File: src/rtl/btn_conditioner.sv
`default_nettype none
// +--------------------------------------------------------------------------+
// | btn_conditioner : 2-flop sync, stability debounce, press strobe;          |
// | auto-repeat while held when BTN_AUTOREPEAT_EN is defined.   Rev 1.0       |
// +--------------------------------------------------------------------------+
module btn_conditioner #(
  parameter int unsigned DEBOUNCE_CYCLES = 1_000_000,
  parameter int unsigned REPEAT_DELAY    = 50_000_000,
  parameter int unsigned REPEAT_PERIOD   = 20_000_000,
  parameter int unsigned CNT_W           = 26
) (
  input  logic clk_100MHz,
  input  logic reset,
  input  logic btn_in,
  output logic level_out,
  output logic pulse_out,
  output logic held
);

  if ((DEBOUNCE_CYCLES < 1) || (64'(DEBOUNCE_CYCLES) >= (64'd1 << CNT_W)) ||
      (REPEAT_DELAY < 1)    || (64'(REPEAT_DELAY)    >= (64'd1 << CNT_W)) ||
      (REPEAT_PERIOD < 1)   || (64'(REPEAT_PERIOD)   >= (64'd1 << CNT_W))) begin : g_bad_params
    $error("btn_conditioner: count parameters must be in [1, 2^CNT_W)");
  end

  localparam logic [CNT_W-1:0] c_db_last = CNT_W'(DEBOUNCE_CYCLES - 1);

  logic             r_sync1;
  logic             r_sync2;
  logic [CNT_W-1:0] r_db_cnt;
  logic             r_level;
  logic             r_pulse;
  logic             w_mismatch;
  logic             w_db_done;
  logic             w_level_nxt;
  logic             w_rise;
  logic             w_pulse_nxt;

  always_ff @(posedge clk_100MHz or posedge reset) begin
    if (reset) begin
      r_sync1 <= 1'b0;
      r_sync2 <= 1'b0;
    end else begin
      r_sync1 <= btn_in;
      r_sync2 <= r_sync1;
    end
  end

  assign w_mismatch  = r_sync2 ^ r_level;
  assign w_db_done   = w_mismatch && (r_db_cnt == c_db_last);
  assign w_level_nxt = r_level ^ w_db_done;
  assign w_rise      = w_db_done & ~r_level;

  always_ff @(posedge clk_100MHz or posedge reset) begin
    if (reset) begin
      r_db_cnt <= '0;
      r_level  <= 1'b0;
    end else begin
      r_level <= w_level_nxt;
      if (!w_mismatch || w_db_done) begin
        r_db_cnt <= '0;
      end else begin
        r_db_cnt <= r_db_cnt + CNT_W'(1);
      end
    end
  end

`ifdef BTN_AUTOREPEAT_EN
  // The FSM acts on the next debounced level so release and press decisions
  // line up with the edge on which level_out itself changes.
  typedef enum logic [1:0] {
    S_IDLE   = 2'd0,
    S_DELAY  = 2'd1,
    S_REPEAT = 2'd2
  } state_t;

  localparam logic [CNT_W-1:0] c_delay_last  = CNT_W'(REPEAT_DELAY - 1);
  localparam logic [CNT_W-1:0] c_period_last = CNT_W'(REPEAT_PERIOD - 1);

  state_t           r_state;
  state_t           w_state_nxt;
  logic [CNT_W-1:0] r_timer;
  logic [CNT_W-1:0] w_timer_nxt;
  logic             r_held;

  always_ff @(posedge clk_100MHz or posedge reset) begin
    if (reset) begin
      r_state <= S_IDLE;
      r_timer <= '0;
      r_pulse <= 1'b0;
      r_held  <= 1'b0;
    end else begin
      r_state <= w_state_nxt;
      r_timer <= w_timer_nxt;
      r_pulse <= w_pulse_nxt;
      r_held  <= (w_state_nxt == S_REPEAT);
    end
  end

  always_comb begin
    w_state_nxt = r_state;
    w_timer_nxt = r_timer;
    w_pulse_nxt = 1'b0;
    unique case (r_state)
      S_IDLE: begin
        w_timer_nxt = '0;
        if (w_rise) begin
          w_pulse_nxt = 1'b1;
          w_state_nxt = S_DELAY;
        end
      end
      S_DELAY: begin
        if (!w_level_nxt) begin
          w_timer_nxt = '0;
          w_state_nxt = S_IDLE;
        end else if (r_timer == c_delay_last) begin
          w_pulse_nxt = 1'b1;
          w_timer_nxt = '0;
          w_state_nxt = S_REPEAT;
        end else begin
          w_timer_nxt = r_timer + CNT_W'(1);
        end
      end
      S_REPEAT: begin
        if (!w_level_nxt) begin
          w_timer_nxt = '0;
          w_state_nxt = S_IDLE;
        end else if (r_timer == c_period_last) begin
          w_pulse_nxt = 1'b1;
          w_timer_nxt = '0;
        end else begin
          w_timer_nxt = r_timer + CNT_W'(1);
        end
      end
      default: begin
        w_timer_nxt = '0;
        w_state_nxt = S_IDLE;
      end
    endcase
  end

  assign held = r_held;
`else
  typedef enum logic [0:0] {
    S_IDLE    = 1'b0,
    S_PRESSED = 1'b1
  } state_t;

  state_t r_state;
  state_t w_state_nxt;

  always_ff @(posedge clk_100MHz or posedge reset) begin
    if (reset) begin
      r_state <= S_IDLE;
      r_pulse <= 1'b0;
    end else begin
      r_state <= w_state_nxt;
      r_pulse <= w_pulse_nxt;
    end
  end

  always_comb begin
    w_state_nxt = r_state;
    w_pulse_nxt = 1'b0;
    unique case (r_state)
      S_IDLE: begin
        if (w_rise) begin
          w_pulse_nxt = 1'b1;
          w_state_nxt = S_PRESSED;
        end
      end
      S_PRESSED: begin
        if (!w_level_nxt) begin
          w_state_nxt = S_IDLE;
        end
      end
      default: w_state_nxt = S_IDLE;
    endcase
  end

  assign held = 1'b0;
`endif

  assign level_out = r_level;
  assign pulse_out = r_pulse;

endmodule
`default_nettype wire

File: config.mk
export PLATFORM = ihp-sg13g2
export DESIGN_NAME = btn_conditioner
export DESIGN_NICKNAME = d
export VERILOG_FILES = /design/src/rtl/btn_conditioner.sv
export SDC_FILE = /design/constraint.sdc
export NUM_CORES = 1
export LEC_CHECK = 0
export BUFFER_PORTS_ARGS = -buffer_cell sg13g2_buf_2
export CORE_AREA = 18 18 107 110
export CTS_BUF_LIST = sg13g2_buf_4 sg13g2_buf_8
export CTS_CLUSTER_DIAMETER = 200
export DETAILED_ROUTE_END_ITERATION = 10
export DIE_AREA = 0 0 125 128
export SLEW_MARGIN = 10
export SYNTH_ARGS = -nofsm -noshare
export SYNTH_HDL_FRONTEND = slang
export SYNTH_SLANG_ARGS = --single-unit
File: constraint.sdc
create_clock -name clk_100MHz -period 1.3 [get_ports clk_100MHz]
set_input_delay 0.39 -clock clk_100MHz [delete_from_list [all_inputs] [get_ports clk_100MHz]]
set_output_delay 0.39 -clock clk_100MHz [all_outputs]
set_load 0.02 [all_outputs]
==> results.sh, run 1 <==
export IMPL_status="complete, no violations"
export IMPL_cp_slowest_cell="or4_1"
export IMPL_p_leak_nw=301
export IMPL_cellPowerDensity_nw_per_um2=540
export IMPL_cts_sinks=31
export IMPL_synth_cell_area_um2=2980
export IMPL_finish_utilization=0.419
export IMPL_dp_hpwl_um=3510
export IMPL_numPortBuffers=4
export IMPL_cpLargestDelayFamily="simple AND/OR/NAND/NOR gates"
export IMPL_fill_cells=497
export IMPL_setup_viol=0
export IMPL_wl_per_cell_um=22.7
export IMPL_drv_fanout=0
export IMPL_slew_violations=0
export IMPL_die_h_um=128
export IMPL_holdCritPathClass="reg -> reg"
export IMPL_ios=6
export IMPL_syn_to_final_growth_pct=12.4
export IMPL_fin_crit_sh=0.939
export IMPL_fin_ws_ns=0.0791
export IMPL_setup_tns_ns=0
export IMPL_drc=0
export IMPL_cts_htree_levels=3
export IMPL_ant_nets=0
export IMPL_cts_tree="built"
export IMPL_dp_cells=194
export IMPL_path_max_fanout=8
export IMPL_num_rows=24
export IMPL_cap_violations=0
export IMPL_drive_above_1_share=0.140
export IMPL_clk_latency_ns=0.22
export IMPL_diodes=0
export IMPL_grt_pass1_vias=1336
export IMPL_final_cell_mix="dfrbpq_1 (29), buf_1 (26), nor3_1 (16), xnor2_1 (15), buf_2 (12)"
export IMPL_crit_required_ns=1.37
export IMPL_final_common_cell="dfrbpq_1"
export IMPL_num_vias=1306
export IMPL_coreArea_um2=8010
export IMPL_fin_crit_ns=1.22
export IMPL_antenna_found_initial=0
export IMPL_overflow=0
export IMPL_firstDrtPassIters=4
export IMPL_grt_max_degree=9
export IMPL_postPlaceCellArea_um2=3190
export IMPL_cp_data_arrival_time_ns=1.29
export IMPL_max_stage_delay_ns=0.24
export IMPL_nets=211
export IMPL_first_iter_violations=61
export IMPL_start_util=0.373
export IMPL_post_place_ws_ns=0.0623
export IMPL_relSlewSlack=0.902
export IMPL_grt_pass1_wl_um=7660
export IMPL_syn_area_per_cell_um2=17.9
export IMPL_path_class="reg -> reg"
export IMPL_skew_ns=0.00313
export IMPL_yosys_cell_types_count=29
export IMPL_final_area_um2=3350
export IMPL_critPathBufInv=1
export IMPL_final_hold_viol_count=0
export IMPL_die_x_um=125
export IMPL_p_total_mw=1.81
export IMPL_clk_pin_slew_ns=0.04
export IMPL_num_tap_cells=0
export IMPL_grt_usage=0.0440
export IMPL_numCtsBuffers=9
export IMPL_rrSetupSlack_ns=0.08
export IMPL_clockRootBuffer="buf_4"
export IMPL_ir_drop_v=0.00455
export IMPL_yosysSeqAreaShare=0.509
export IMPL_synth_nets=170
export IMPL_die_area_um2=16000
export IMPL_synth_warnings=1
export IMPL_cp_start_kind="flip-flop"
export IMPL_timing_hold_ws_ns=0.194
export IMPL_postRouteWirelength_um=4690
export IMPL_cts_buffer_depth=2
export IMPL_crit_path_end_kind="flip-flop"
export IMPL_worstMarginPinSlew_ns=0.246
export IMPL_syn_instance_count=167
export IMPL_cp_cell_sequence="nand4_1 -> or4_1 -> buf_2 -> or3_1 -> a221oi_1"
export IMPL_vias_per_cell=6.31
export IMPL_stdcell_count=207
export IMPL_gp_congestion=0.451
export IMPL_synth_seq_cells=31
export IMPL_clock_fmax_mhz=819
synth_stat cells:
cell | n | area (µm²)
dfrbpq_1 | 31 | 1520
buf_4 | 1 | 14.5
nor2_2 | 1 | 10.9
and2_1 | 4 | 36.3
inv_1 | 8 | 43.5
nand3b_1 | 2 | 25.4
nor4_2 | 3 | 65.3
or2_1 | 1 | 9.07
a21o_1 | 1 | 12.7
buf_1 | 6 | 43.5
nor3_1 | 16 | 145
xor2_1 | 4 | 58.1
nor4_1 | 6 | 65.3
nor2b_1 | 2 | 18.1
nand4_1 | 8 | 87.1
or3_1 | 6 | 76.2
and4_1 | 3 | 43.5
nand2_1 | 9 | 65.3
nand3_1 | 7 | 63.5
buf_8 | 1 | 23.6
nor3_2 | 1 | 16.3
buf_2 | 1 | 9.07
mux2_1 | 1 | 18.1
tielo | 1 | 7.26
or4_1 | 1 | 14.5
a221oi_1 | 9 | 131
nor2_1 | 10 | 72.6
xnor2_1 | 15 | 218
o21ai_1 | 8 | 72.6
power by group:
part	switching, mW	total (mW)	internal (mW)
clock network	0.208	0.463	0.254
logic	0.0316	0.0463	0.0146
registers	0.00267	1.30	1.30
path summary, 6_finish.rpt:
check,start,cells after the start,to
worst max-delay path,r_db_cnt[14],5,r_db_cnt[22]
min in group asynchronous,reset,2,r_db_cnt[17]
worst min register to register,r_sync1,0,r_sync2
max in group asynchronous,reset,4,pulse_out
worst max register to register,r_db_cnt[14],5,r_db_cnt[22]
worst min-delay path,r_sync1,0,r_sync2
what timing repair did:
action                     CTS  global route
hold endpoints to repair     0             0
setup endpoints to repair    0            15
hold buffers                 0             0
setup buffers                0             3
gates resized for setup      0             2
per-layer routing:
metal,vias to the layer above,GRT usage,wire length (µm)
Metal2,592,0.115,2690
Metal3,8,0.0674,1990
Metal1,706,-,-
Metal4,0,0,15
Metal5,-,0,0
cells by family (layout without fill, tap and decap cells):
kind of cell           count (synthesis)  after routing  share of synthesized area
buffers and inverters                 17             57                     0.0450
XOR/XNOR                              19             19                     0.0924
AND/OR/NAND/NOR                       80             80                      0.273
flip-flops                            31             31                      0.509
other                                  1              1                    0.00243
multiplexers                           1              1                    0.00608
AO/OA/AOI/OAI                         18             18                     0.0723
final cells by class:
cell class | instances | area [µm²] | area share
Sequential cell | 31 | 1520 | 0.454
Inverter | 8 | 43.5 | 0.0130
Tie cell | 1 | 7.26 | 0.00216
Timing Repair Buffer | 39 | 321 | 0.0957
Clock buffer | 9 | 131 | 0.0389
Multi-Input combinational cell | 118 | 1320 | 0.395
Clock inverter | 1 | 5.44 | 0.00162
worst reg2reg max path: stages (launching register included):
cell	delay [ns]
dfrbpq_1	0.22
nand4_1	0.19
or4_1	0.24
buf_2	0.13
or3_1	0.16
a221oi_1	0.14
flip-flops by register name, summed over array words and instances (netlist names):
name and flops:
level_out 1, pulse_out 1, r_db_cnt 26, r_state 1, r_sync1 1, r_sync2 1
Note: power is estimated with default switching activity, not from simulation.
==> inputs of run 2 (changes only) <==
--- a/config.mk
+++ b/config.mk
@@ -5,12 +5,12 @@
 export SDC_FILE = /design/constraint.sdc
 export NUM_CORES = 1
 export LEC_CHECK = 0
-export BUFFER_PORTS_ARGS = -buffer_cell sg13g2_buf_2
-export CORE_AREA = 18 18 107 110
+export BUFFER_PORTS_ARGS = -buffer_cell sg13g2_buf_4
+export CORE_AREA = 18 18 112 115
 export CTS_BUF_LIST = sg13g2_buf_4 sg13g2_buf_8
 export CTS_CLUSTER_DIAMETER = 200
 export DETAILED_ROUTE_END_ITERATION = 10
-export DIE_AREA = 0 0 125 128
+export DIE_AREA = 0 0 130 133
 export SLEW_MARGIN = 10
 export SYNTH_ARGS = -nofsm -noshare
 export SYNTH_HDL_FRONTEND = slang
==> run 2 against run 1 <==
  * Worst hold slack about the same
  * Combinational power increased by 28%
  * Count of clock-buffer cells in the layout unchanged
  * Core utilization shrank 2.5 points
  * Cell area increased by 3.9%
  * Wire length is 0.77% higher
  * Largest power group unchanged
==> results.sh, run 2 (synthesized netlist as in run 1, its figures left out) <==
export IMPL_status="complete, no violations"
export IMPL_setup_worst_path_start="r_db_cnt[2]"
export IMPL_holdCritPathClass="reg -> reg"
export IMPL_crit_end="r_db_cnt[1]"
export IMPL_cp_cell_sequence="nand4_1 -> buf_1 -> or2_1 -> nor4_2 -> buf_1 -> buf_1 -> nor3_1"
export IMPL_path_max_fanout=6
export IMPL_nets=213
export IMPL_ios=6
export IMPL_ant_nets=0
export IMPL_relSlewSlack=0.823
export IMPL_fin_crit_ns=1.22
export IMPL_overflow=0
export IMPL_drc=0
export IMPL_die_area_um2=17300
export IMPL_gp_congestion=0.449
export IMPL_r2r_end="r_db_cnt[1]"
export IMPL_rsz0062_at_grt="yes"
export IMPL_internal_power_mw=1.58
export IMPL_setup_viol=0
export IMPL_max_stage_delay_ns=0.21
export IMPL_numPortBuffers=4
export IMPL_die_x_um=130
export IMPL_die_h_um=133
export IMPL_final_hold_viol_count=0
export IMPL_crit_path_end_kind="flip-flop"
export IMPL_drv_fanout=0
export IMPL_clk_pin_slew_ns=0.04
export IMPL_final_cell_mix="dfrbpq_1 (31), buf_1 (26), buf_4 (17), nor3_1 (16), xnor2_1 (15)"
export IMPL_rrSetupSlack_ns=0.08
export IMPL_clockRootBuffer="buf_4"
export IMPL_num_vias=1332
export IMPL_worstMarginPinSlew_ns=0.444
export IMPL_dp_hpwl_um=3500
export IMPL_p_clk_frac=0.259
export IMPL_cap_violations=0
export IMPL_first_iter_violations=56
export IMPL_cp_data_arrival_time_ns=1.32
export IMPL_ir_drop_v=0.00231
export IMPL_cp_slowest_cell="dfrbpq_1"
export IMPL_timing_hold_ws_ns=0.194
export IMPL_cts_buffer_depth=2
export IMPL_largest_reg_flops=26
export IMPL_crit_required_ns=1.40
export IMPL_cts_hold_buf=0
export IMPL_cellPowerDensity_nw_per_um2=527
export IMPL_p_sw_uw=257
export IMPL_path_class="reg -> reg"
export IMPL_fin_crit_sh=0.938
export IMPL_post_place_ws_ns=-0.00735
export IMPL_grt_pass1_wl_um=7780
export IMPL_clock_fmax_mhz=820
export IMPL_cp_common_cell="buf_1"
export IMPL_num_tap_cells=0
export IMPL_wl_per_cell_um=22.6
export IMPL_stdcell_count=209
export IMPL_rr_worst_depth=7
export IMPL_start_util=0.337
export IMPL_cts_tree="built"
export IMPL_cp_start_kind="flip-flop"
export IMPL_regToRegStartpoint="r_db_cnt[2]"
export IMPL_final_area_um2=3490
export IMPL_num_rows=25
export IMPL_p_comb_frac=0.032
export IMPL_top_register="r_db_cnt"
export IMPL_clk_latency_ns=0.22
export IMPL_grt_usage=0.0406
export IMPL_skew_ns=0.00402
export IMPL_final_common_cell="dfrbpq_1"
export IMPL_coreArea_um2=8850
export IMPL_cts_sinks=31
export IMPL_fin_ws_ns=0.0801
export IMPL_postRouteWirelength_um=4730
export IMPL_postPlaceCellArea_um2=3280
export IMPL_vias_per_cell=6.37
export IMPL_dp_cells=193
export IMPL_numCtsBuffers=9
export IMPL_syn_to_final_growth_pct=16.8
export IMPL_firstDrtPassIters=4
export IMPL_antenna_found_initial=0
export IMPL_grt_pass1_vias=1383
export IMPL_diodes=0
export IMPL_swShare=0.140
export IMPL_grt_max_degree=9
export IMPL_cts_htree_levels=3
export IMPL_p_leak_nw=348
export IMPL_slew_violations=0
export IMPL_drive_above_1_share=0.148
export IMPL_pwr_share_seq=0.709
run 2: cell types whose count changed in the layout (fill, tap and decap cells not counted), moves of 2 or more:
cell and change:
buf_2 -10, dfrbpq_2 -2, buf_8 +4, buf_4 +8
dfrbpq_1 +2
run 2: critical path: cells and delay by family, from the launching register on:
kind / cells / cell delay, ns
and+or+nand+nor: 4 / 0.52
buffers and inverters: 3 / 0.36
DFF: 1 / 0.21
run 2: cell type report:
| class | count | area [µm²] |
|---|---|---|
| fillers | 554 | 5360 |
| flip-flops and latches | 31 | 1520 |
| clock inverters | 1 | 5.44 |
| repair buffers | 41 | 441 |
| clock buffers | 9 | 131 |
| multi-input cells | 118 | 1340 |
| inverters | 8 | 43.5 |
| tie cells | 1 | 7.26 |
run 2: worst min-delay path by stage:
stage / start / endpoint / slack, ns / cells after the start
floorplan: r_sync1 / r_sync2 / 0.18 / 0
CTS: r_sync1 / r_sync2 / 0.20 / 0
detailed placement: r_sync1 / r_sync2 / 0.19 / 0
global route: r_sync1 / r_sync2 / 0.20 / 0
finish: r_sync1 / r_sync2 / 0.19 / 0
global placement: r_sync1 / r_sync2 / 0.18 / 0
run 2: power groups by stage:
stage	clock [mW]	sequential [mW]	combinational, mW
finish	0.476	1.30	0.0591
global route	0.527	1.30	0.0649
CTS	0.486	1.30	0.0587
detailed placement	0	1.32	0.0584
global placement	0	1.32	0.0584
floorplan	0	1.32	0.0246
run 2: per-layer routing:
metal	GRT usage	wire [µm]	up-vias	part of all wire
Metal5	0	0	-	0
Metal1	-	-	715	-
Metal3	0.0634	1940	25	0.41
Metal4	0	147	0	0.031
Metal2	0.105	2640	592	0.56
run 2: timing repair:
item / in CTS / in global routing
resized for setup: 0 / 5
setup endpoints to repair: 6 / 20
pin swaps: 1 / 6
setup buffers: 2 / 4
run 2: per-stage QoR:
step	util	total power [mW]	TNS, ns
5_1_grt	0.394	1.89	-0.0257
3_3_place_gp	0.370	1.38	-0.142
3_5_place_dp	0.370	1.38	-0.0191
4_1_cts	0.388	1.85	0
2_1_floorplan	-	1.34	0
6_report	0.394	1.84	0
==> inputs of run 3 (changes only) <==
--- a/config.mk
+++ b/config.mk
@@ -5,12 +5,13 @@
 export SDC_FILE = /design/constraint.sdc
 export NUM_CORES = 1
 export LEC_CHECK = 0
+export ABC_AREA = 1
 export BUFFER_PORTS_ARGS = -buffer_cell sg13g2_buf_4
-export CORE_AREA = 18 18 112 115
+export CORE_AREA = 18 18 105 108
 export CTS_BUF_LIST = sg13g2_buf_4 sg13g2_buf_8
 export CTS_CLUSTER_DIAMETER = 200
 export DETAILED_ROUTE_END_ITERATION = 10
-export DIE_AREA = 0 0 130 133
+export DIE_AREA = 0 0 123 126
 export SLEW_MARGIN = 10
 export SYNTH_ARGS = -nofsm -noshare
 export SYNTH_HDL_FRONTEND = slang
==> run 3 against run 2 <==
  * Wire length decreased by 14%
  * Largest power group unchanged
  * Global-route usage increased by 0.11 points
  * Via count decreased by 13%
  * Cell area decreased by 6.2%
  * The flow now finishes with violations (setup timing)
  * Clock power increased by 8.0%
  * Combinational power decreased by 17%
  * Synthesized cell count decreased by 6.6%
  * Final cell count increased by 2.9%
  * Clock skew increased by 0.0049 ns
==> results.sh, run 3 <==
export IMPL_relSlewSlack=0.908
export IMPL_start_util=0.338
export IMPL_clk_pin_slew_ns=0.04
export IMPL_dp_cells=192
export IMPL_synth_nets=159
export IMPL_multi_input_area_um2=974
export IMPL_firstDrtPassIters=4
export IMPL_drv_fanout=0
export IMPL_cts_buffer_depth=2
export IMPL_cts_tree="built"
export IMPL_cts_htree_levels=3
export IMPL_setup_viol=11
export IMPL_final_common_cell="buf_1"
export IMPL_yosys_top_cells_count="nor2_1 (32), dfrbpq_1 (31), inv_1 (27)"
export IMPL_status="complete, but fails checks"
export IMPL_die_area_um2=15500
export IMPL_top_register="r_db_cnt"
export IMPL_numCtsBuffers=9
export IMPL_nets=213
export IMPL_synth_comb_area_leader="simple AND/OR/NAND/NOR gates"
export IMPL_ios=6
export IMPL_crit_path_end_kind="flip-flop"
export IMPL_clockRootBuffer="buf_4"
export IMPL_clock_fmax_mhz=672
export IMPL_wl_per_cell_um=19.0
export IMPL_fill_cells=462
export IMPL_cp_data_arrival_time_ns=1.59
export IMPL_post_place_ws_ns=-0.174
export IMPL_path_class="reg -> reg"
export IMPL_dp_hpwl_um=2850
export IMPL_rsz0062_at_grt="yes"
export IMPL_syn_instance_count=156
export IMPL_cap_violations=0
export IMPL_skew_ns=0.00892
export IMPL_overflow=0
export IMPL_holdCritPathClass="reg -> reg"
export IMPL_ir_drop_v=0.00547
export IMPL_die_x_um=123
export IMPL_grt_max_degree=9
export IMPL_p_total_mw=1.86
export IMPL_drc=0
export IMPL_synth_seq_cells=31
export IMPL_grt_pass1_wl_um=7110
export IMPL_fin_crit_ns=1.49
export IMPL_yosys_cell_types_count=20
export IMPL_pwr_share_seq=0.698
export IMPL_gp_congestion=0.450
export IMPL_syn_to_final_growth_pct=28.6
export IMPL_synth_simple_area_share=0.300
export IMPL_yosysSeqAreaShare=0.597
export IMPL_synth_mux_area_frac=0
export IMPL_antenna_found_initial=0
export IMPL_swShare=0.149
export IMPL_fin_crit_sh=1.15
export IMPL_synth_cell_area_um2=2540
export IMPL_vias_per_cell=5.36
export IMPL_worstMarginPinSlew_ns=0.232
export IMPL_violations="setup timing"
export IMPL_grt_usage=0.0417
export IMPL_syn_area_per_cell_um2=16.3
export IMPL_num_tap_cells=0
export IMPL_ys_flop_type="dfrbpq_1"
export IMPL_fin_ws_ns=-0.189
export IMPL_p_clk_frac=0.276
export IMPL_synth_warnings=1
export IMPL_clk_latency_ns=0.22
export IMPL_ant_nets=0
export IMPL_cellPowerDensity_nw_per_um2=569
export IMPL_final_hold_viol_count=0
export IMPL_synthXorXnorAreaFrac=0.00571
export IMPL_num_rows=23
export IMPL_cts_sinks=31
export IMPL_cts_hold_buf=0
export IMPL_final_cell_mix="buf_1 (32), inv_1 (28), dfrbpq_1 (28), nor2_1 (21), buf_4 (14)"
export IMPL_diodes=0
export IMPL_slew_violations=0
export IMPL_die_h_um=126
export IMPL_largest_reg_flops=26
export IMPL_synth_compound_area_share=0.0271
export IMPL_synth_most_common_cell="nor2_1"
export IMPL_path_max_fanout=4
export IMPL_yosys_top_cells_area="dfrbpq_1 (60%), nor2_1 (9.1%), nor3_1 (7.1%)"
export IMPL_synth_top_cell_by_area="dfrbpq_1"
export IMPL_num_vias=1153
export IMPL_seq_area_um2=1520
export IMPL_coreArea_um2=7510
export IMPL_p_leak_nw=280
export IMPL_postRouteWirelength_um=4080
export IMPL_numPortBuffers=4
export IMPL_grt_pass1_vias=1271
export IMPL_p_sw_uw=277
export IMPL_first_iter_violations=47
export IMPL_synth_top_area_frac=0.597
export IMPL_crit_required_ns=1.41
export IMPL_drive_above_1_share=0.302
export IMPL_cp_start_kind="flip-flop"
export IMPL_internal_power_mw=1.58
export IMPL_p_comb_frac=0.026
export IMPL_stdcell_count=215
[run 3: cell families (layout without fill, tap and decap cells)]
family          count (synthesis)  count (layout)
simple gates                   86              86
other cells                     1               1
xor+xnor                        1               1
buf+inv                        30              89
flops                          31              31
compound gates                  7               7
[run 3: metrics by stage]
stage	hold slack (ns)	TNS (ns)	util	instance area, µm²
2_1_floorplan	0.184	-1.71	-	2550
3_3_place_gp	0.184	-0.954	0.378	2840
3_5_place_dp	0.184	-1.44	0.378	2840
4_1_cts	0.195	-1.41	0.425	3190
5_1_grt	0.198	-3.73	0.435	3270
6_report	0.195	-1.44	0.435	3270
[run 3: cell type report]
type,instances,share of cell area
Multi-Input combinational cell,94,0.298
Sequential cell,31,0.466
Tie cell,1,0.00222
Timing Repair Buffer,46,0.132
Inverter,27,0.0505
Clock inverter,7,0.0117
Clock buffer,9,0.0400
[run 3: timing repair]
action                                 CTS  global route
endpoints found under the hold margin    0             0
setup buffers                           13             5
pin swaps                                5             9
resized for setup                       22            27
setup endpoints to repair               14            28
[run 3: metal layers]
metal	wire [µm]	vias up	track usage
Metal5	0	-	0
Metal3	1710	21	0.0654
Metal2	2230	493	0.102
Metal4	130	0	0.00554
Metal1	-	639	-
[run 3: path summary, 6_finish.rpt]
path / from / slack, ns / cells after the start / endpoint
max in group asynchronous: reset / 0.55 / 3 / r_db_cnt[10]
setup reg to reg: r_db_cnt[3] / -0.19 / 11 / r_db_cnt[25]
setup / recovery: r_db_cnt[3] / -0.19 / 11 / r_db_cnt[25]
hold / removal: r_sync1 / 0.19 / 0 / r_sync2
hold reg to reg: r_sync1 / 0.19 / 0 / r_sync2
min in group asynchronous: reset / 0.44 / 2 / r_db_cnt[17]
[run 3: worst max-delay path, stage by stage (launching register included)]
cell,delay [ns]
dfrbpq_1,0.19
inv_1,0.04
nor3_2,0.10
nand4_1,0.16
nor3_2,0.11
nand4_1,0.15
nor3_2,0.12
nand3_1,0.13
nor3_2,0.16
nand2_2,0.09
nand2_2,0.04
nor2b_2,0.09
[run 3: power by group through the flow]
stage          combinational (mW)  clock, mW  sequential, mW
2_1_floorplan              0.0232          0            1.31
3_3_place_gp               0.0405          0            1.31
3_5_place_dp               0.0411          0            1.31
4_1_cts                    0.0433      0.530            1.30
5_1_grt                    0.0550      0.573            1.30
6_report                   0.0490      0.514            1.30
